Note: the PDK is modified. The flow below ran on ASAP7 with modified .lib files, in which the cells' delays, pin capacitances and power were randomly rescaled. The results are therefore not those of the original ASAP7. The other PDK files (.lef, .gds, wire RC) are unchanged.

[src/rtl/bram_arbiter.sv]
// Two-port arbiter in front of a single-port BRAM with 1-cycle read latency.
// Sticky priority with a burst limit under contention; read data returned per port.
module bram_arbiter #(
  parameter logic [15:0] P_OFFSET_MASK = 16'h00FF,
  parameter int unsigned P_MAX_BURST   = 4,
  parameter int unsigned P_PRIO        = 0
) (
  input  logic        I_CLK,
  input  logic        I_RESET,
  input  logic        I_REQ0,
  input  logic        I_REQ1,
  input  logic        I_WE0,
  input  logic        I_WE1,
  input  logic [15:0] I_ADDR0,
  input  logic [15:0] I_ADDR1,
  input  logic [7:0]  I_WDATA0,
  input  logic [7:0]  I_WDATA1,
  output logic        O_ACK0,
  output logic        O_ACK1,
  output logic        O_RVALID0,
  output logic        O_RVALID1,
  output logic [7:0]  O_RDATA0,
  output logic [7:0]  O_RDATA1,
  output logic        O_BRAM_EN,
  output logic        O_BRAM_WE,
  output logic [15:0] O_BRAM_ADDR,
  output logic [7:0]  O_BRAM_DIN,
  input  logic [7:0]  I_BRAM_DOUT
);

  localparam int unsigned CntW = $clog2(P_MAX_BURST + 1);
  localparam logic [CntW-1:0] MaxCnt = CntW'(P_MAX_BURST);
  localparam logic PrioBit = (P_PRIO != 0);

  logic            owner_q, owner_d;
  logic [CntW-1:0] cnt_q, cnt_d;
  logic [1:0]      rd_pend_q, rd_pend_d;
  logic [7:0]      hold0_q, hold1_q;
  logic            grant;
  logic            win;

  always_comb begin
    grant   = 1'b0;
    win     = owner_q;
    owner_d = owner_q;
    cnt_d   = cnt_q;
    if (!I_RESET) begin
      case ({I_REQ1, I_REQ0})
        2'b01: begin
          grant   = 1'b1;
          win     = 1'b0;
          owner_d = 1'b0;
          cnt_d   = '0;
        end
        2'b10: begin
          grant   = 1'b1;
          win     = 1'b1;
          owner_d = 1'b1;
          cnt_d   = '0;
        end
        2'b11: begin
          grant = 1'b1;
          if (cnt_q < MaxCnt) begin
            win   = owner_q;
            cnt_d = cnt_q + CntW'(1);
          end else begin
            // Owner exhausted its burst: hand over and count this grant as the first.
            win     = ~owner_q;
            owner_d = ~owner_q;
            cnt_d   = CntW'(1);
          end
        end
        default: ;
      endcase
    end
  end

  assign O_ACK0      = grant & ~win;
  assign O_ACK1      = grant & win;
  assign O_BRAM_EN   = grant;
  assign O_BRAM_WE   = grant & (win ? I_WE1 : I_WE0);
  assign O_BRAM_ADDR = grant ? ((win ? I_ADDR1 : I_ADDR0) & P_OFFSET_MASK) : 16'h0000;
  assign O_BRAM_DIN  = grant ? (win ? I_WDATA1 : I_WDATA0) : 8'h00;

  assign rd_pend_d = {O_ACK1 & ~I_WE1, O_ACK0 & ~I_WE0};

  always_ff @(posedge I_CLK) begin
    if (I_RESET) begin
      owner_q   <= PrioBit;
      cnt_q     <= '0;
      rd_pend_q <= 2'b00;
      hold0_q   <= 8'h00;
      hold1_q   <= 8'h00;
    end else begin
      owner_q   <= owner_d;
      cnt_q     <= cnt_d;
      rd_pend_q <= rd_pend_d;
      if (rd_pend_q[0]) hold0_q <= I_BRAM_DOUT;
      if (rd_pend_q[1]) hold1_q <= I_BRAM_DOUT;
    end
  end

  assign O_RVALID0 = rd_pend_q[0] & ~I_RESET;
  assign O_RVALID1 = rd_pend_q[1] & ~I_RESET;
  assign O_RDATA0  = I_RESET ? 8'h00 : (rd_pend_q[0] ? I_BRAM_DOUT : hold0_q);
  assign O_RDATA1  = I_RESET ? 8'h00 : (rd_pend_q[1] ? I_BRAM_DOUT : hold1_q);

endmodule

[config.mk]
export PLATFORM = asap7
export DESIGN_NAME = bram_arbiter
export DESIGN_NICKNAME = d
export VERILOG_FILES = /design/src/rtl/bram_arbiter.sv
export SDC_FILE = /design/constraint.sdc
export NUM_CORES = 1
export LEC_CHECK = 0
export BC_NLDM_LIB_FILES = /design/modified/asap7sc7p5t_AO_RVT_FF_nldm_211120.lib /design/modified/asap7sc7p5t_INVBUF_RVT_FF_nldm_220122.lib /design/modified/asap7sc7p5t_OA_RVT_FF_nldm_211120.lib /design/modified/asap7sc7p5t_SIMPLE_RVT_FF_nldm_211120.lib /design/modified/asap7sc7p5t_SEQ_RVT_FF_nldm_220123.lib
export BUFFER_PORTS_ARGS = -buffer_cell BUFx2_ASAP7_75t_R
export CAP_MARGIN = 15
export CORE_MARGIN = 1
export CORE_UTILIZATION = 31
export CORNER = BC
export CTS_CLUSTER_SIZE = 10
export DETAILED_ROUTE_END_ITERATION = 7
export REMOVE_ABC_BUFFERS = 1
export SETUP_SLACK_MARGIN = 2.0
export SYNTH_ARGS = -nofsm -noshare
export SYNTH_HDL_FRONTEND = slang
export SYNTH_SLANG_ARGS = --single-unit
[constraint.sdc]
# times in ps, capacitances in fF
create_clock -name I_CLK -period 450 [get_ports I_CLK]
set_input_delay 90 -clock I_CLK [delete_from_list [all_inputs] [get_ports I_CLK]]
set_output_delay 90 -clock I_CLK [all_outputs]
set_load 1 [all_outputs]
[asap7_excerpts/config.mk]
# Some lines of asap7/config.mk
# The design's config.mk overrides what is set with ?=.
export DONT_USE_CELLS          = *x1p*_ASAP7* *xp*_ASAP7*
export DONT_USE_CELLS          += SDF* ICG*
export IO_PLACER_H             ?= M4
export IO_PLACER_V             ?= M5
export PLACE_DENSITY ?= 0.60
export MIN_ROUTING_LAYER       ?= M2
export MIN_CLK_ROUTING_LAYER   ?= M4
export MAX_ROUTING_LAYER       ?= M7
[asap7_excerpts/tech.lef]
# Some lines of asap7/lef/asap7_tech_1x_201209.lef
LAYER M1
  TYPE ROUTING ;
  DIRECTION VERTICAL ;
  PITCH 0.036 ;
  WIDTH 0.018 ;
END M1
LAYER M2
  TYPE ROUTING ;
  DIRECTION HORIZONTAL ;
  WIDTH 0.018 ;
  PITCH 0.045 0.036 ;
END M2
LAYER M3
  TYPE ROUTING ;
  DIRECTION VERTICAL ;
  PITCH 0.036 ;
  WIDTH 0.018 ;
END M3
LAYER M4
  TYPE ROUTING ;
  DIRECTION HORIZONTAL ;
  PITCH 0.048 ;
  WIDTH 0.024 ;
END M4
LAYER M5
  TYPE ROUTING ;
  DIRECTION VERTICAL ;
  PITCH 0.048 ;
  WIDTH 0.024 ;
END M5
LAYER M6
  TYPE ROUTING ;
  DIRECTION HORIZONTAL ;
  PITCH 0.064 ;
  WIDTH 0.032 ;
END M6
LAYER M7
  TYPE ROUTING ;
  DIRECTION VERTICAL ;
  PITCH 0.064 ;
  WIDTH 0.032 ;
  TYPE ROUTING ;
  DIRECTION VERTICAL ;
END M7
# Some lines of asap7/lef/asap7sc7p5t_28_R_1x_220121a.lef
SITE asap7sc7p5t
  CLASS CORE ;
  SIZE 0.054 BY 0.270 ;
END asap7sc7p5t
[asap7_excerpts/setRC.tcl]
# Some lines of asap7/setRC.tcl
# kohm/um and fF/um, for estimates until the routed wires are extracted.
set_layer_rc -layer M2 -resistance 4.62311E-02 -capacitance 1.84542E-01
set_layer_rc -layer M3 -resistance 3.63251E-02 -capacitance 1.53955E-01
set_layer_rc -layer M4 -resistance 2.03083E-02 -capacitance 1.89434E-01
set_layer_rc -layer M5 -resistance 1.93005E-02 -capacitance 1.71593E-01
set_layer_rc -layer M6 -resistance 1.18619E-02 -capacitance 1.76146E-01
set_layer_rc -layer M7 -resistance 1.25311E-02 -capacitance 1.47030E-01
set_wire_rc -signal -resistance 3.23151E-02 -capacitance 1.73323E-01
set_wire_rc -clock -resistance 5.13971E-02 -capacitance 1.44549E-01
[asap7_excerpts/modified/cells.lib]
/* modified .lib: these are not the original PDK's values */
/* Excerpt of the modified library that the flow read. It holds, for a selection of cell families,
   the type with the most instances after synthesis of the first run. Some cells of the worst setup
   path after layout of the first run are included. Delay tables are given for some arcs of that
   path, cut to the rows and columns near its slews and loads. Of an arc's conditions, only those
   that set its delay on the path are kept. The other tables are samples, cut to their first index
   points. All files have the units and conditions of the first. Everything else is left out. */
/* /design/modified/asap7sc7p5t_AO_RVT_FF_nldm_211120.lib (modified) */
library (asap7sc7p5t_AO_RVT_FF_nldm_211120) {
  delay_model : table_lookup;
  capacitive_load_unit (1,ff);
  leakage_power_unit : "1pW";
  time_unit : "1ps";
  voltage_unit : "1V";
  nom_voltage : 0.77;
  lu_table_template (delay_template_7x7_x1) {
    variable_1 : input_net_transition;
    variable_2 : total_output_net_capacitance;
  }
  power_lut_template (power_template_7x7_x1) {
    variable_1 : input_transition_time;
    variable_2 : total_output_net_capacitance;
  }
  cell (AO32x1_ASAP7_75t_R) {
    area : 0.11664;
    leakage_power () {
      value : 47.8191;
    }
    pin (Y) {
      direction : output;
      function : "(A1 * A2 * A3) + (B1 * B2)";
      max_capacitance : 46.08;
      timing () {
        related_pin : "B2";
        timing_sense : positive_unate;
        timing_type : combinational;
        when : "(A1 * A2 * !A3 * B1)";
        cell_fall (delay_template_7x7_x1) {
          index_1 ("10, 20, 40, 80");
          index_2 ("0.72, 1.44");
          values ( \
            "33.7702, 37.5253", \
            "38.5119, 42.2364", \
            "47.3719, 51.0909", \
            "60.0051, 63.9665" \
          );
        }
      }
      internal_power () {
        related_pin : "B2";
        when : "(!A1 * !A2 * !A3 * B1)";
        rise_power (power_template_7x7_x1) {
          index_1 ("5, 10, 20");
          index_2 ("0.72, 1.44");
          values ( \
            "0.0871851, 0.0903569", \
            "0.0847041, 0.0876541", \
            "0.0822773, 0.0833527" \
          );
        }
      }
    }
    pin (A1) {
      direction : input;
      capacitance : 0.383594;
    }
    pin (A2) {
      direction : input;
      capacitance : 0.324119;
    }
    pin (A3) {
      direction : input;
      capacitance : 0.357039;
    }
    pin (B1) {
      direction : input;
      capacitance : 0.335277;
    }
    pin (B2) {
      direction : input;
      capacitance : 0.305731;
    }
  }
  cell (AOI211x1_ASAP7_75t_R) {
    area : 0.17496;
    pin (Y) {
      direction : output;
      function : "(!A1 * !B * !C) + (!A2 * !B * !C)";
      max_capacitance : 46.08;
      timing () {
        related_pin : "A2";
        timing_sense : negative_unate;
        timing_type : combinational;
        cell_fall (delay_template_7x7_x1) {
          index_1 ("10, 20, 40");
          index_2 ("0.72, 1.44");
          values ( \
            "19.4873, 24.2112", \
            "24.0825, 28.6734", \
            "30.7906, 36.6906" \
          );
        }
      }
    }
    pin (A1) {
      direction : input;
      capacitance : 0.631881;
    }
    pin (A2) {
      direction : input;
      capacitance : 0.68793;
    }
    pin (B) {
      direction : input;
      capacitance : 0.6728;
    }
    pin (C) {
      direction : input;
      capacitance : 0.731179;
    }
  }
}
/* /design/modified/asap7sc7p5t_INVBUF_RVT_FF_nldm_220122.lib (modified) */
library (asap7sc7p5t_INVBUF_RVT_FF_nldm_211120) {
  lu_table_template (delay_template_7x7_x1) {
    variable_1 : input_net_transition;
    variable_2 : total_output_net_capacitance;
  }
  power_lut_template (power_template_7x7_x1) {
    variable_1 : input_transition_time;
    variable_2 : total_output_net_capacitance;
  }
  cell (BUFx2_ASAP7_75t_R) {
    area : 0.0729;
    leakage_power () {
      value : 58.2757;
    }
    pin (Y) {
      direction : output;
      function : "A";
      max_capacitance : 92.16;
      timing () {
        related_pin : "A";
        timing_sense : positive_unate;
        timing_type : combinational;
        cell_fall (delay_template_7x7_x1) {
          index_1 ("5, 10, 20, 40");
          index_2 ("1.44, 2.88");
          values ( \
            "24.7809, 28.8702", \
            "27.8111, 31.9034", \
            "33.5934, 37.7019", \
            "42.3892, 46.7371" \
          );
        }
      }
      internal_power () {
        related_pin : "A";
        rise_power (power_template_7x7_x1) {
          index_1 ("5, 10");
          index_2 ("1.44, 2.88");
          values ( \
            "0.263609, 0.275639", \
            "0.255719, 0.266194" \
          );
        }
      }
    }
    pin (A) {
      direction : input;
      capacitance : 0.577042;
    }
  }
  cell (BUFx6f_ASAP7_75t_R) {
    area : 0.1458;
    pin (Y) {
      direction : output;
      function : "A";
      max_capacitance : 184.32;
      timing () {
        related_pin : "A";
        timing_sense : positive_unate;
        timing_type : combinational;
        cell_fall (delay_template_7x7_x1) {
          index_1 ("20, 40");
          index_2 ("2.88, 5.76, 11.52");
          values ( \
            "30.4151, 33.4567, 38.4708", \
            "38.5812, 41.7915, 47.0381" \
          );
        }
      }
    }
    pin (A) {
      direction : input;
      capacitance : 1.33316;
    }
  }
  cell (INVx1_ASAP7_75t_R) {
    area : 0.04374;
    leakage_power () {
      value : 25.1145;
    }
    pin (Y) {
      direction : output;
      function : "!A";
      max_capacitance : 46.08;
      timing () {
        related_pin : "A";
        timing_sense : negative_unate;
        timing_type : combinational;
        cell_rise (delay_template_7x7_x1) {
          index_1 ("5, 10, 20");
          index_2 ("0.72, 1.44, 2.88");
          values ( \
            "8.08245, 11.1557, 17.1736", \
            "10.3825, 13.7727, 19.7635", \
            "13.6376, 18.1407, 25.2367" \
          );
        }
      }
    }
    pin (A) {
      direction : input;
      capacitance : 0.478601;
    }
  }
}
/* /design/modified/asap7sc7p5t_OA_RVT_FF_nldm_211120.lib (modified) */
library (asap7sc7p5t_OA_RVT_FF_nldm_211120) {
  lu_table_template (delay_template_7x7_x1) {
    variable_1 : input_net_transition;
    variable_2 : total_output_net_capacitance;
  }
  cell (OA211x2_ASAP7_75t_R) {
    area : 0.11664;
    leakage_power () {
      value : 49.4415;
    }
    pin (Y) {
      direction : output;
      function : "(A1 * B * C) + (A2 * B * C)";
      max_capacitance : 92.16;
      timing () {
        related_pin : "A1";
        timing_sense : positive_unate;
        timing_type : combinational;
        cell_rise (delay_template_7x7_x1) {
          index_1 ("5, 10");
          index_2 ("1.44, 2.88");
          values ( \
            "30.7808, 35.3672", \
            "33.0381, 37.4723" \
          );
        }
      }
    }
    pin (A1) {
      direction : input;
      capacitance : 0.535754;
    }
    pin (A2) {
      direction : input;
      capacitance : 0.564715;
    }
    pin (B) {
      direction : input;
      capacitance : 0.432647;
    }
    pin (C) {
      direction : input;
      capacitance : 0.442788;
    }
  }
}
/* /design/modified/asap7sc7p5t_SIMPLE_RVT_FF_nldm_211120.lib (modified) */
library (asap7sc7p5t_SIMPLE_RVT_FF_nldm_250407) {
  lu_table_template (delay_template_7x7) {
    variable_1 : input_net_transition;
    variable_2 : total_output_net_capacitance;
  }
  cell (AND2x2_ASAP7_75t_R) {
    area : 0.08748;
    cell_leakage_power : 40.2114;
    leakage_power () {
      value : 40.2114;
    }
    pin (Y) {
      direction : output;
      function : "(A * B)";
      max_capacitance : 92.16;
      timing () {
        related_pin : "A";
        timing_sense : positive_unate;
        timing_type : combinational;
        cell_rise (delay_template_7x7) {
          index_1 ("5, 10, 20");
          index_2 ("1.44, 2.88");
          values ( \
            "25.8012, 30.2192", \
            "27.5234, 31.9371", \
            "30.5969, 35.034" \
          );
        }
      }
    }
    pin (A) {
      direction : input;
      capacitance : 0.424145;
    }
    pin (B) {
      direction : input;
      capacitance : 0.432758;
    }
  }
  cell (NAND2x1_ASAP7_75t_R) {
    area : 0.08748;
    cell_leakage_power : 29.9393;
    leakage_power () {
      value : 29.9393;
    }
    pin (Y) {
      direction : output;
      function : "(!A) + (!B)";
      max_capacitance : 46.08;
      timing () {
        related_pin : "A";
        timing_sense : negative_unate;
        timing_type : combinational;
        cell_rise (delay_template_7x7) {
          index_1 ("5, 10");
          index_2 ("0.72, 1.44");
          values ( \
            "8.06514, 10.1475", \
            "9.76974, 11.8645" \
          );
        }
      }
    }
    pin (A) {
      direction : input;
      capacitance : 0.733706;
    }
    pin (B) {
      direction : input;
      capacitance : 0.734774;
    }
  }
  cell (NOR2x1_ASAP7_75t_R) {
    area : 0.08748;
    cell_leakage_power : 25.6888;
    leakage_power () {
      value : 25.6888;
    }
    pin (Y) {
      direction : output;
      function : "(!A * !B)";
      max_capacitance : 46.08;
      timing () {
        related_pin : "A";
        timing_sense : negative_unate;
        timing_type : combinational;
        cell_rise (delay_template_7x7) {
          index_1 ("5, 10, 20");
          index_2 ("0.72, 1.44, 2.88");
          values ( \
            "7.82545, 10.0042, 14.2655", \
            "9.23107, 11.4793, 15.762", \
            "11.042, 13.7225, 18.4812" \
          );
        }
      }
    }
    pin (A) {
      direction : input;
      capacitance : 0.751714;
    }
    pin (B) {
      direction : input;
      capacitance : 0.761891;
    }
  }
  cell (OR3x1_ASAP7_75t_R) {
    area : 0.08748;
    cell_leakage_power : 56.7892;
    leakage_power () {
      value : 56.7892;
    }
    pin (Y) {
      direction : output;
      function : "(A) + (B) + (C)";
      max_capacitance : 46.08;
      timing () {
        related_pin : "A";
        timing_sense : positive_unate;
        timing_type : combinational;
        cell_rise (delay_template_7x7) {
          index_1 ("5, 10");
          index_2 ("0.72, 1.44");
          values ( \
            "18.0738, 21.8396", \
            "20.6199, 24.3905" \
          );
        }
      }
    }
    pin (A) {
      direction : input;
      capacitance : 0.542567;
    }
    pin (B) {
      direction : input;
      capacitance : 0.508945;
    }
    pin (C) {
      direction : input;
      capacitance : 0.536402;
    }
  }
  cell (TIELOx1_ASAP7_75t_R) {
    area : 0.04374;
    cell_leakage_power : 0.595898;
    leakage_power () {
      value : 0.595898;
    }
    pin (L) {
      direction : output;
      function : "0";
    }
  }
  cell (XNOR2x2_ASAP7_75t_R) {
    area : 0.16038;
    cell_leakage_power : 55.5714;
    leakage_power () {
      value : 55.5714;
    }
    pin (Y) {
      direction : output;
      function : "(A * B) + (!A * !B)";
      max_capacitance : 92.16;
      timing () {
        related_pin : "A";
        timing_sense : non_unate;
        timing_type : combinational;
        cell_rise (delay_template_7x7) {
          index_1 ("40, 80");
          index_2 ("1.44, 2.88");
          values ( \
            "35.4065, 38.4024", \
            "40.9327, 43.9357" \
          );
        }
      }
    }
    pin (A) {
      direction : input;
      capacitance : 0.790035;
    }
    pin (B) {
      direction : input;
      capacitance : 0.740468;
    }
  }
}
/* /design/modified/asap7sc7p5t_SEQ_RVT_FF_nldm_220123.lib (modified) */
library (asap7sc7p5t_SEQ_RVT_FF_nldm_220123) {
  lu_table_template (delay_template_7x7) {
    variable_1 : input_net_transition;
    variable_2 : total_output_net_capacitance;
  }
  power_lut_template (passive_power_template_7x1) {
    variable_1 : input_transition_time;
  }
  cell (DFFHQNx1_ASAP7_75t_R) {
    area : 0.2916;
    leakage_power () {
      value : 66.3071;
    }
    pin (QN) {
      direction : output;
      function : "IQN";
      max_capacitance : 46.08;
      timing () {
        related_pin : "CLK";
        timing_sense : non_unate;
        timing_type : rising_edge;
        cell_rise (delay_template_7x7) {
          index_1 ("20, 40, 80");
          index_2 ("2.88, 5.76, 11.52");
          values ( \
            "58.8051, 70.2939, 90.3997", \
            "63.4797, 74.9671, 95.0727", \
            "69.5589, 81.0481, 101.141" \
          );
        }
      }
    }
    pin (CLK) {
      direction : input;
      capacitance : 0.459369;
      internal_power () {
        when : "(!D * !QN)";
        fall_power (passive_power_template_7x1) {
          index_1 ("5, 10");
          values ( \
            "0.773734, 0.767489" \
          );
        }
      }
    }
    pin (D) {
      direction : input;
      capacitance : 0.546788;
    }
    ff (IQN,IQNN) {
      clocked_on : "CLK";
      next_state : "!D";
    }
  }
}
(results with the modified .lib)
======== Word level (Yosys, flattened, before mapping) ========
Index checks and enable logic that the tools add are counted.
word-level totals
  bits in registers ....................... 22
  latch bits .............................. 0
  memory bits (writable) .................. 0
  bits in read-only memories .............. 0
  output and inout bits ................... 46
  memories ................................ 0
cells by class
  add/sub/neg operators ................... 1
  multiply operators ...................... 0
  div/mod/pow operators ................... 0
  $lt $le $gt $ge ......................... 1
  equality and inequality tests ........... 3
  shifts and indexed selects .............. 0
  mux-type cells .......................... 16
  bitwise gates (word level) .............. 12
  reduce and logical (&&, ||, !) cells .... 3
operator list
  operator                                             count
  2-to-1 mux 8 bit                                     8
  bitwise AND 1 bit                                    7
  one-hot mux 3 bit (2 select lines)                   1
  2-to-1 mux 1 bit                                     5
  inverter 1 bit                                       5
  equality test 2 bit, second input constant           2
  adder 3 x 1 -> 3 bit, second input constant          1
  < comparator 3 bit, second input constant            1
  2-to-1 mux 3 bit                                     1
  one-hot mux 1 bit (3 select lines)                   1
  OR reduction 3 bit                                   1
  equality test 2 x 1 -> 1 bit, second input constant  1
  nonzero test 2 bit                                   1
  OR reduction 2 bit                                   1

======== Logic depth before layout (Yosys ltp) ========
Gate-level depths: netlist of the first run.
  word-level depth ........................ 7
  depth in mapped cells ................... 6
  mapped depth without buffers ............ 4

======== Least setup slack after synthesis of the first run ========
OpenSTA, ideal clock, no wires.
  path type ............................... in2out
  from .................................... input port I_RESET
  to ...................................... output port O_BRAM_ADDR[6]
  arrival ................................. 277.6 ps
  slack ................................... 82.4 ps
  stages on the path ...................... 6
  buffers on the path ..................... 3
  cell sequence ........................... BUFx3 -> INVx3 -> AND2x2 -> BUFx2 -> AO32x1 -> BUFx3
on the way
  cells in the longest elaborated chain, start to end .. 3
  elaborated cells on any way between the ends .. 4
ends and longest elaborated chain
  what                  line  source
  start: declaration    9     input logic I_RESET,
  2-to-1 mux 1 bit      47    if (!I_RESET) begin
  2-to-1 mux 8 bit      82    assign O_BRAM_ADDR = grant ? ((win ? I_ADDR1 : I_ADDR0) & P_OFFSET_MASK) : 16'h0000;
  2-to-1 mux 8 bit (*)  82
  end: declaration      26    output logic [15:0] O_BRAM_ADDR,
Every way passes the cells marked *; elsewhere a longest branch is shown, timed or not.

======== Final worst setup path of the first run ========
  from .................................... register cnt_q[2]
  to ...................................... output port O_BRAM_ADDR[1]
on the way
  cells in the longest elaborated chain, start to end .. 6
ends and longest elaborated chain
  what                                line  source
  start: declaration                  36    logic [CntW-1:0] cnt_q, cnt_d;
  start signal: assignment            96    cnt_q <= cnt_d;
  < comparator 3 bit                  63    if (cnt_q < MaxCnt) begin
  2-to-1 mux 1 bit                    -
  one-hot mux 1 bit (3 select lines)  -
  2-to-1 mux 1 bit                    47
  2-to-1 mux 8 bit (2 in a row)       82
Every way passes these cells.

======== Use of the excerpt's cells after synthesis of the first run ========
instances and area
  cell type                      count  area of all instances (um^2)
  BUFx2                          23     1.677
  DFFHQNx1                       22     6.415
  AO32x1                         17     1.983
  NAND2x1                        15     1.312
  OA211x2                        14     1.633
  INVx1                          9      0.394
  AND2x2                         5      0.437
  NOR2x1                         5      0.437
  OR3x1                          3      0.262
  AOI211x1                       1      0.175
  XNOR2x2                        1      0.160
  BUFx6f                         1      0.146
  TIELOx1                        1      0.044
  types not in the excerpt (11)  25     2.435
  all cells                      142    17.511

======== Cell delays on the worst setup path of the routed design of the first run ========
Extracted parasitics: loads include the wires, and delays are computed at the effective capacitance, not at the whole load.
launch
  path type ............................... reg2out
  launch clock arrival .................... 64.5 ps
arc by arc
  cell type  timing arc  edges         wire delay to the input (ps)  input transition (ps)  load capacitance (fF)  cell delay (ps)
  DFFHQNx1   CLK to QN   rise to rise  0.0                           43.9                   3.86                   67.9
  XNOR2x2    A to Y      rise to rise  0.4                           40.6                   1.30                   35.2
  AOI211x1   A2 to Y     rise to fall  0.1                           11.8                   1.37                   24.5
  BUFx6f     A to Y      fall to fall  0.1                           38.2                   8.64                   42.7
  AO32x1     B2 to Y     fall to fall  2.7                           24.7                   0.87                   41.3
  BUFx2      A to Y      fall to fall  0.1                           15.1                   1.25                   30.2
at the end point
  arrival ................................. 309.7 ps
  required time ........................... 360.0 ps
  slack ................................... 50.3 ps

(results with the modified .lib)
==> results by group, run 1 <==
Finish
  – Final core utilization: 42.7%
  – Ratio of cells with drive above 1 in the final layout: 54.7%
  – Inserted Diodes: 0
  – Area Growth Syn to Fin: 32.5%
  – Fin nets: 267

Logic synthesis
  – Synth top cells by count: BUFx2 (23), DFFHQNx1 (22), AO32x1 (17), NAND2x1 (15), OA211x2 (14)
  – Count leader, synth: BUFx2
  – Async SR Flop Fraction: 0%
  – Top FF cell, synth: DFFHQNx1
  – Sequential element share of the synthesized area: 36.6%
  – Synth cell types: 24
  – Synth top area share: 36.6%
  – Yosys Warn Count: 1
  – Dominant cells by area after synthesis: DFFHQNx1 (37%), AO32x1 (11%), BUFx2 (9.6%)
  – Register bit total from synthesis: 22
  – Synth Cell Area: 17.5 um^2
  – Mapped Avg Cell Area: 0.123 um^2
  – Cells after Synth: 142
  – Yosys top cell by area: DFFHQNx1

Floorplan
  – Ports: 108
  – Die X: 9.52 um
  – Chip Height: 9.52 um
  – Die ar.: 90.5 um^2
  – Core ar.: 54.3 um^2
  – Initial core utilization: 32.2%
  – Row cnt: 27

GRT
  – Vias in the first global route: 1496
  – Total Routing Usage GR: 5.48%
  – Total global routing overflow: 0
  – First-pass GRT wire length: 634 um
  – Pin count of the biggest net entering global routing: 20

Placed design
  – Pre-CTS WS: 55.7 ps
  – Final GP Congestion: 0.546
  – Port bufs: 83
  – Post-DP HPWL: 331 um

Setup path
  – CP Data Arrival Time: 310 ps
  – Largest fanout on the critical path: 19
  – Worst Path Required: 360 ps
  – Flop-to-flop setup slack: 233 ps
  – Worst Setup End Kind: output pin
  – CP Launch Type: register
  – Setup CP Type: register to output pin

Route
  – Via count: 1483
  – 1st-iter DRT viols: 41
  – Post-Route WL: 411 um
  – Router iterations before antenna repair: 3
  – DRC violations left: 0
  – DRT antenna net count: 0
  – M2 wire length: 149 um
  – M3 WL: 141 um
  – Vias per std cell: 5.77
  – Wire per inst: 1.60 um
  – M4 wire len: 101 um

Run
  – MaxCap Viol Count: 0

STA
  – Slew @ Worst Pin: 109 ps
  – Final setup fails: 0
  – Crit path time final: 400 ps
  – Post-route setup TNS: 0 ps
  – Worst setup margin: 50.3 ps
  – RSZ-0062 raised after global routing: no
  – Fmax: 2500 MHz
  – Rel. slew slack: 66.0%
  – Final worst-path cycle share: 88.8%
  – Worst Skew: 4.73 ps
  – Max Slew Vio Count: 0
  – Final-report hold violation count: 0

Power and ir drop
  – Power Total: 0.150 mW
  – Leak: 7.18 nW
  – Pwr Density: 6480 nW/um^2
  – VDD IR max: 1.02 mV

Status
  – Status: finished, final reports clean

CTS
  – Root buf cell: BUFx2
  – Number of buffers created by CTS: 3
  – Clock sinks: 22
  – Longest Clk Path Bufs: 2
  – Worst-path clk slew: 44 ps
  – Worst skew pair latency: 65 ps
  – Hold_buf cts: 0
  – Post_cts resized: 0
  – CTS tree: built
  – H-tree level count: 1

Worst hold path
  – Hold Crit Class: input port to register
[through the flow]
stage / std cells / hold slack [ps] / cell area [um^2]
floorplan: 116 / 62.3 / 15.2
global placement: 253 / 66.2 / 22.8
detailed placement: 253 / 66.7 / 22.8
CTS: 256 / 50.7 / 23.1
global route: 257 / 49.4 / 23.2
finish: 257 / 53.1 / 23.2
[path summary, 6_finish.rpt]
kind                              to  cells past startpoint                  start
min          rd_pend_q[0]$_SDFF_PP0_                      3                  I_WE0
max                   O_BRAM_ADDR[1]                      5  cnt_q[2]$_SDFFE_PP0P_
min reg2reg       owner_q$_SDFF_PP0_                      3     owner_q$_SDFF_PP0_
max reg2reg  rd_pend_q[1]$_SDFF_PP0_                      4  cnt_q[2]$_SDFFE_PP0P_
[worst max-delay path, stage by stage (launching register included)]
cell	delay, ps
DFFHQNx1	68
XNOR2x2	35
AOI211x1	25
BUFx6f	43
AO32x1	41
BUFx2	30
[area by class of cell]
cell class	count	area, um^2
tie	8	0.350
tap	54	1.57
timing repair buffer	84	6.20
inverter	10	0.467
clock buffer	3	0.219
multi-input combinational	76	7.98
sequential	22	6.42
fill	287	31.1
[placed cells by master (no fill, tap or decap), types with 3 or more instances in the layout]
cell type   n
AND2x2      5
AO21x1      5
AO32x1     17
AOI21x1     3
BUFx2      86
DFFHQNx1   22
INVx1       9
NAND2x1    15
NOR2x1      5
OA211x2    14
OR3x1       3
TIELOx1     8
[metal layers]
layer / part of all wire [%] / vias to the layer above / track usage (%)
M5: 4.1 / 0 / 2.11
M1: - / 596 / -
M2: 36 / 732 / 10.1
M6: 0 / 0 / 0
M4: 25 / 22 / 6.89
M3: 34 / 133 / 8.44
M7: 0 / - / 0
[registers in the layout, indices dropped and copies added (netlist names)]
signal / cells
owner_q: 1
cnt_q: 3
hold0_q: 8
hold1_q: 8
rd_pend_q: 2
[kinds of logic (layout without fill, tap and decap cells)]
group | Yosys count | in the layout | synth area share (%)
flip-flops | 22 | 22 | 36.6
AO/OA/AOI/OAI | 42 | 42 | 27.6
other | 1 | 8 | 0.250
AND/OR/NAND/NOR | 32 | 32 | 16.2
XOR/XNOR | 2 | 2 | 1.83
buffers and inverters | 43 | 97 | 17.6
[power breakdown]
part	switching, mW	internal, mW
Combinational	0.0137	0.0221
Sequential	0.00217	0.0823
Clock	0.0194	0.0105
[what timing repair did]
item | CTS | global route
setup buffers | 0 | 1
setup endpoints to repair | 0 | 12
hold endpoints to repair | 0 | 0
Power figures use the tool's default switching activity.
==> run 2, diff against run 1 <==
- BUFFER_PORTS_ARGS: -buffer_cell BUFx2_ASAP7_75t_R -> -buffer_cell BUFx4_ASAP7_75t_R
(results with the modified .lib)
==> run 2 against run 1 <==
  * Die area is the same
  * Sequential power about the same
  * Via count down 0.40%
  * Fmax is 1.5% lower
  * Combinational power up 33%
  * Sequential share of layout area is 2.6 points lower
  * Wire length is 8.0% higher
==> results by group, run 2 (synthesized netlist as in run 1, its figures left out) <==
Setup path
  – Delay-heaviest family, CP: flip-flops
  – Largest fanout on the critical path: 19
  – Reg2Reg Launch Point: cnt_q[2]$_SDFFE_PP0P_
  – CP max stage cell: DFFHQNx1
  – Crit-path cells: XNOR2x2 -> OR2x2 -> AO32x1 -> BUFx4
  – Worst r2r path cells: 4
  – Worst Setup End Kind: output pin
  – Worst Path Required: 360 ps
  – CP Data Arrival Time: 316 ps
  – Setup CP Type: register to output pin
  – Critical path buffers and inverters: 1
  – CP Launch Type: register
  – Worst path max stage delay: 68 ps
  – FF-to-FF End: rd_pend_q[1]$_SDFF_PP0_
  – Flop-to-flop setup slack: 237 ps

Finish
  – Cell area after layout: 25.6 um^2
  – Most common cell after layout, fill and taps aside: BUFx4
  – Commonest non-fill, non-tap cells in the layout: BUFx4 (83), DFFHQNx1 (22), AO32x1 (17), NAND2x1 (15), OA211x2 (14)
  – Area Growth Syn to Fin: 46.3%
  – # fillers: 296
  – Ratio of cells with drive above 1 in the final layout: 54.7%
  – Largest registers: hold0_q: 8 flops, hold1_q: 8 flops, cnt_q: 3 flops
  – Fin nets: 267
  – Inserted Diodes: 0
  – Final core utilization: 47.2%

Worst hold path
  – Hold Path Sink: cnt_q[1]$_SDFFE_PP0P_
  – Hold_sp: I_RESET
  – Hold Crit Class: input port to register
  – Worst hold path depth: 2

Power and ir drop
  – Power Total: 0.162 mW
  – Pwr Density: 6330 nW/um^2
  – VDD IR max: 1.07 mV
  – Leak: 8.96 nW

Route
  – Post-Route WL: 444 um
  – DRC violations left: 0
  – Via count: 1477
  – Vias per std cell: 5.75
  – Wire per inst: 1.73 um
  – 1st-iter DRT viols: 25
  – DRT antenna net count: 0
  – Router iterations before antenna repair: 4

Floorplan
  – Die X: 9.52 um
  – Die ar.: 90.5 um^2
  – Initial core utilization: 32.2%
  – Chip Height: 9.52 um
  – Core ar.: 54.3 um^2
  – Row cnt: 27
  – Ports: 108

STA
  – Slew @ Worst Pin: 111 ps
  – Max Slew Vio Count: 0
  – Final-report hold violation count: 0
  – Final setup fails: 0
  – RSZ-0062 raised after global routing: no
  – Fmax: 2460 MHz
  – Worst Skew: 4.23 ps
  – Rel. slew slack: 65.2%
  – Final worst-path cycle share: 90.2%
  – Post-route setup TNS: 0 ps
  – Crit path time final: 406 ps
  – Worst setup margin: 44.1 ps

Run
  – MaxCap Viol Count: 0

CTS
  – Clock sinks: 22
  – Worst-path clk slew: 43 ps
  – Worst skew pair latency: 65 ps
  – CTS tree: built
  – Hold_buf cts: 0
  – Post CTS Setup Buffer Count: 0
  – H-tree level count: 1
  – Root buf cell: BUFx2
  – Post_cts resized: 0
  – Longest Clk Path Bufs: 2
  – Number of buffers created by CTS: 3

Placed design
  – Pre-CTS WS: 49.9 ps
  – Port bufs: 83
  – Post-DP HPWL: 381 um
  – Final GP Congestion: 0.567
  – Placed standard-cell area: 25.3 um^2

GRT
  – Total Routing Usage GR: 6.07%
  – Vias in the first global route: 1558
  – Total global routing overflow: 0
  – First-pass GRT wire length: 707 um
  – Pin count of the biggest net entering global routing: 20

Status
  – Status: finished, final reports clean
## run 2: changes by cell type in the layout (fill, tap and decap cells not counted)
| cell | before | now |
|---|---|---|
| BUFx2 | 86 | 3 |
| BUFx4 | 0 | 83 |
## run 2: how the worst max path moves through the flow
stage                           endpoint  slack (ps)  depth (start not counted)             startpoint
final                     O_BRAM_ADDR[6]          44                          4  cnt_q[2]$_SDFFE_PP0P_
after global routing           O_BRAM_WE          35                          4  cnt_q[2]$_SDFFE_PP0P_
after CTS                 O_BRAM_ADDR[6]           9                          4  cnt_q[2]$_SDFFE_PP0P_
after detailed placement  O_BRAM_ADDR[6]          50                          4                 I_REQ0
after global placement     O_BRAM_DIN[0]          56                          4                 I_REQ0
after floorplan           O_BRAM_ADDR[0]         151                          3  cnt_q[2]$_SDFFE_PP0P_
## run 2: cell type report
class                           count  area, um^2  share of cell area (%)
Tie cell                            8       0.350                    1.37
Multi-Input combinational cell     76        7.98                    31.1
Tap cell                           54        1.57                    6.15
Clock buffer                        3       0.219                   0.854
Inverter                           10       0.467                    1.82
Timing Repair Buffer               84        8.62                    33.6
Sequential cell                    22        6.42                    25.0
## run 2: worst register-to-register path: cells and delay by family (launching register included)
kind	cells	stage delay, ps
AOI/OAI and AO/OA	1	20
xor gates and xnor gates	1	42
buffers and inverters	1	38
DFF	1	68
and+or+nand+nor	1	32
## run 2: metal layers
| metal | up-vias | routed length [um] | GRT usage, % |
|---|---|---|---|
| M1 | 596 | - | - |
| M2 | 740 | 152 | 11.2 |
| M3 | 119 | 179 | 10.4 |
| M4 | 22 | 96 | 6.52 |
| M5 | 0 | 16 | 2.16 |
| M6 | 0 | 0 | 0 |
| M7 | - | 0 | 0 |
## run 2: report_power, final
part | internal, mW | total [mW] | switching, mW
clock | 0.0105 | 0.0298 | 0.0193
combinational | 0.0337 | 0.0477 | 0.0139
sequential | 0.0823 | 0.0845 | 0.00225
## run 2: stage by stage
stage               hold slack, ps  instances
detailed placement            67.1        253
floorplan                     62.3        116
global placement              64.8        253
finish                        55.2        257
global route                  53.3        257
CTS                           54.7        256
==> run 3, diff against run 2 <==
- PLACE_DENSITY: default -> 0.72
(results with the modified .lib)
==> run 3 against run 2 <==
  * Clock skew is essentially flat
  * Via count grew 0.95%
  * Combinational power is essentially flat
  * Final area grew 0.34%
  * Register-to-register slack lost 2 ps
  * Sequential share of layout area shrank 0.085 points
  * Non-clock buffer count grew 1
  * Critical endpoint is now O_BRAM_ADDR[7]
==> results by group, run 3 (synthesized netlist as in run 1, its figures left out) <==
Run
  – MaxCap Viol Count: 0

CTS
  – Worst-path clk slew: 45 ps
  – H-tree level count: 1
  – CTS tree: built
  – Post_cts resized: 0
  – Worst skew pair latency: 65 ps
  – Longest Clk Path Bufs: 2
  – Hold_buf cts: 0
  – Number of buffers created by CTS: 3
  – Root buf cell: BUFx2
  – Post CTS Setup Buffer Count: 0
  – Clock sinks: 22

Setup path
  – Flop-to-flop setup slack: 235 ps
  – Reg2Reg Launch Point: cnt_q[2]$_SDFFE_PP0P_
  – Crit-path cells: XNOR2x2 -> AOI211x1 -> BUFx6f -> AO32x1 -> BUFx4
  – Largest fanout on the critical path: 19
  – Critical path buffers and inverters: 2
  – Worst Path Required: 360 ps
  – FF-to-FF End: rd_pend_q[1]$_SDFF_PP0_
  – Setup CP Type: register to output pin
  – Worst path max stage delay: 68 ps
  – CP Launch Type: register
  – Worst Setup End Kind: output pin
  – CP Data Arrival Time: 318 ps
  – CP max stage cell: DFFHQNx1
  – Worst r2r path cells: 4
  – Delay-heaviest family, CP: buffers and inverters
  – Worst Setup SP: cnt_q[2]$_SDFFE_PP0P_

Finish
  – Most common cell after layout, fill and taps aside: BUFx4
  – Inserted Diodes: 0
  – Ratio of cells with drive above 1 in the final layout: 54.9%
  – Area Growth Syn to Fin: 46.8%
  – Fin nets: 268
  – Largest registers: hold0_q: 8 flops, hold1_q: 8 flops, cnt_q: 3 flops
  – Commonest non-fill, non-tap cells in the layout: BUFx4 (83), DFFHQNx1 (22), AO32x1 (17), NAND2x1 (15), OA211x2 (14)

GRT
  – First-pass GRT wire length: 686 um
  – Pin count of the biggest net entering global routing: 20
  – Vias in the first global route: 1531
  – Total Routing Usage GR: 5.91%
  – Total global routing overflow: 0

Power and ir drop
  – Leak: 9.00 nW
  – Pwr Density: 6320 nW/um^2
  – Power Total: 0.163 mW
  – VDD IR max: 1.37 mV

Route
  – Router iterations before antenna repair: 2
  – DRT antenna net count: 0
  – Post-Route WL: 428 um
  – 1st-iter DRT viols: 31
  – Wire per inst: 1.66 um
  – DRC violations left: 0
  – Vias per std cell: 5.78
  – Via count: 1491

STA
  – Crit path time final: 408 ps
  – Rel. slew slack: 65.0%
  – Fmax: 2450 MHz
  – Final worst-path cycle share: 90.7%
  – Slew @ Worst Pin: 112 ps
  – RSZ-0062 raised after global routing: no
  – Final setup fails: 0
  – Post-route setup TNS: 0 ps
  – Hold_ws: 54.1 ps
  – Max Slew Vio Count: 0
  – Worst Skew: 4.26 ps
  – Final-report hold violation count: 0

Placed design
  – Port bufs: 83
  – Final GP Congestion: 0.542
  – Post-DP HPWL: 342 um

Worst hold path
  – Worst hold path depth: 2
  – Hold Path Sink: owner_q$_SDFF_PP0_
  – Hold Crit Class: input port to register
  – Hold_sp: I_RESET

Floorplan
  – Die X: 9.52 um
  – Chip Height: 9.52 um
  – Core ar.: 54.3 um^2
  – Ports: 108
  – Die ar.: 90.5 um^2
  – Initial core utilization: 32.2%
  – Row cnt: 27

Status
  – Status: finished, final reports clean
-- run 3: cell count changes in the layout (fill, tap and decap cells not counted) --
cell | before | now
BUFx3 | 0 | 1
-- run 3: final cells by class --
class / count / area, um^2
flip-flops and latches: 22 / 6.42
inverters: 10 / 0.467
well taps: 54 / 1.57
tie cells: 8 / 0.350
repair buffers: 85 / 8.70
multi-input cells: 76 / 7.98
clock buffers: 3 / 0.219
fillers: 306 / 28.6
-- run 3: routing by layer --
metal  track usage [%]  up-vias  wire [um]
M3                9.86      116        167
M2                11.7      746        160
M5                2.06        0         18
M6                   0        0          0
M4                5.88       31         82
M7                   0        -          0
M1                   -      598          -
-- run 3: per-stage QoR --
step	util [%]	setup slack, ps	cells	instance area (um^2)
global route	47.3	25.1	258	25.7
finish	47.3	41.9	258	25.7
detailed placement	46.6	45.2	254	25.3
floorplan	-	151	116	15.2
CTS	47.0	3.37	257	25.6
global placement	46.6	41.5	254	25.3
-- run 3: worst reg2reg max path, stage delays in order (launching register included) --
cell and delay (ps):
DFFHQNx1 68, XNOR2x2 41, AOI211x1 21, BUFx6f 38
AND2x2 35
-- run 3: worst max-delay path by stage --
stage | to | depth (start not counted)
floorplan | O_BRAM_ADDR[0] | 3
global placement | O_BRAM_ADDR[7] | 4
detailed placement | O_BRAM_ADDR[7] | 4
CTS | O_BRAM_ADDR[7] | 4
global route | O_BRAM_ADDR[7] | 5
finish | O_BRAM_ADDR[7] | 5
-- run 3: power breakdown --
part	switching (mW)	leakage, nW	total, mW	internal [mW]
clock network	0.0196	0.0874	0.0302	0.0105
registers	0.00223	1.58	0.0846	0.0823
logic	0.0138	7.33	0.0478	0.0340
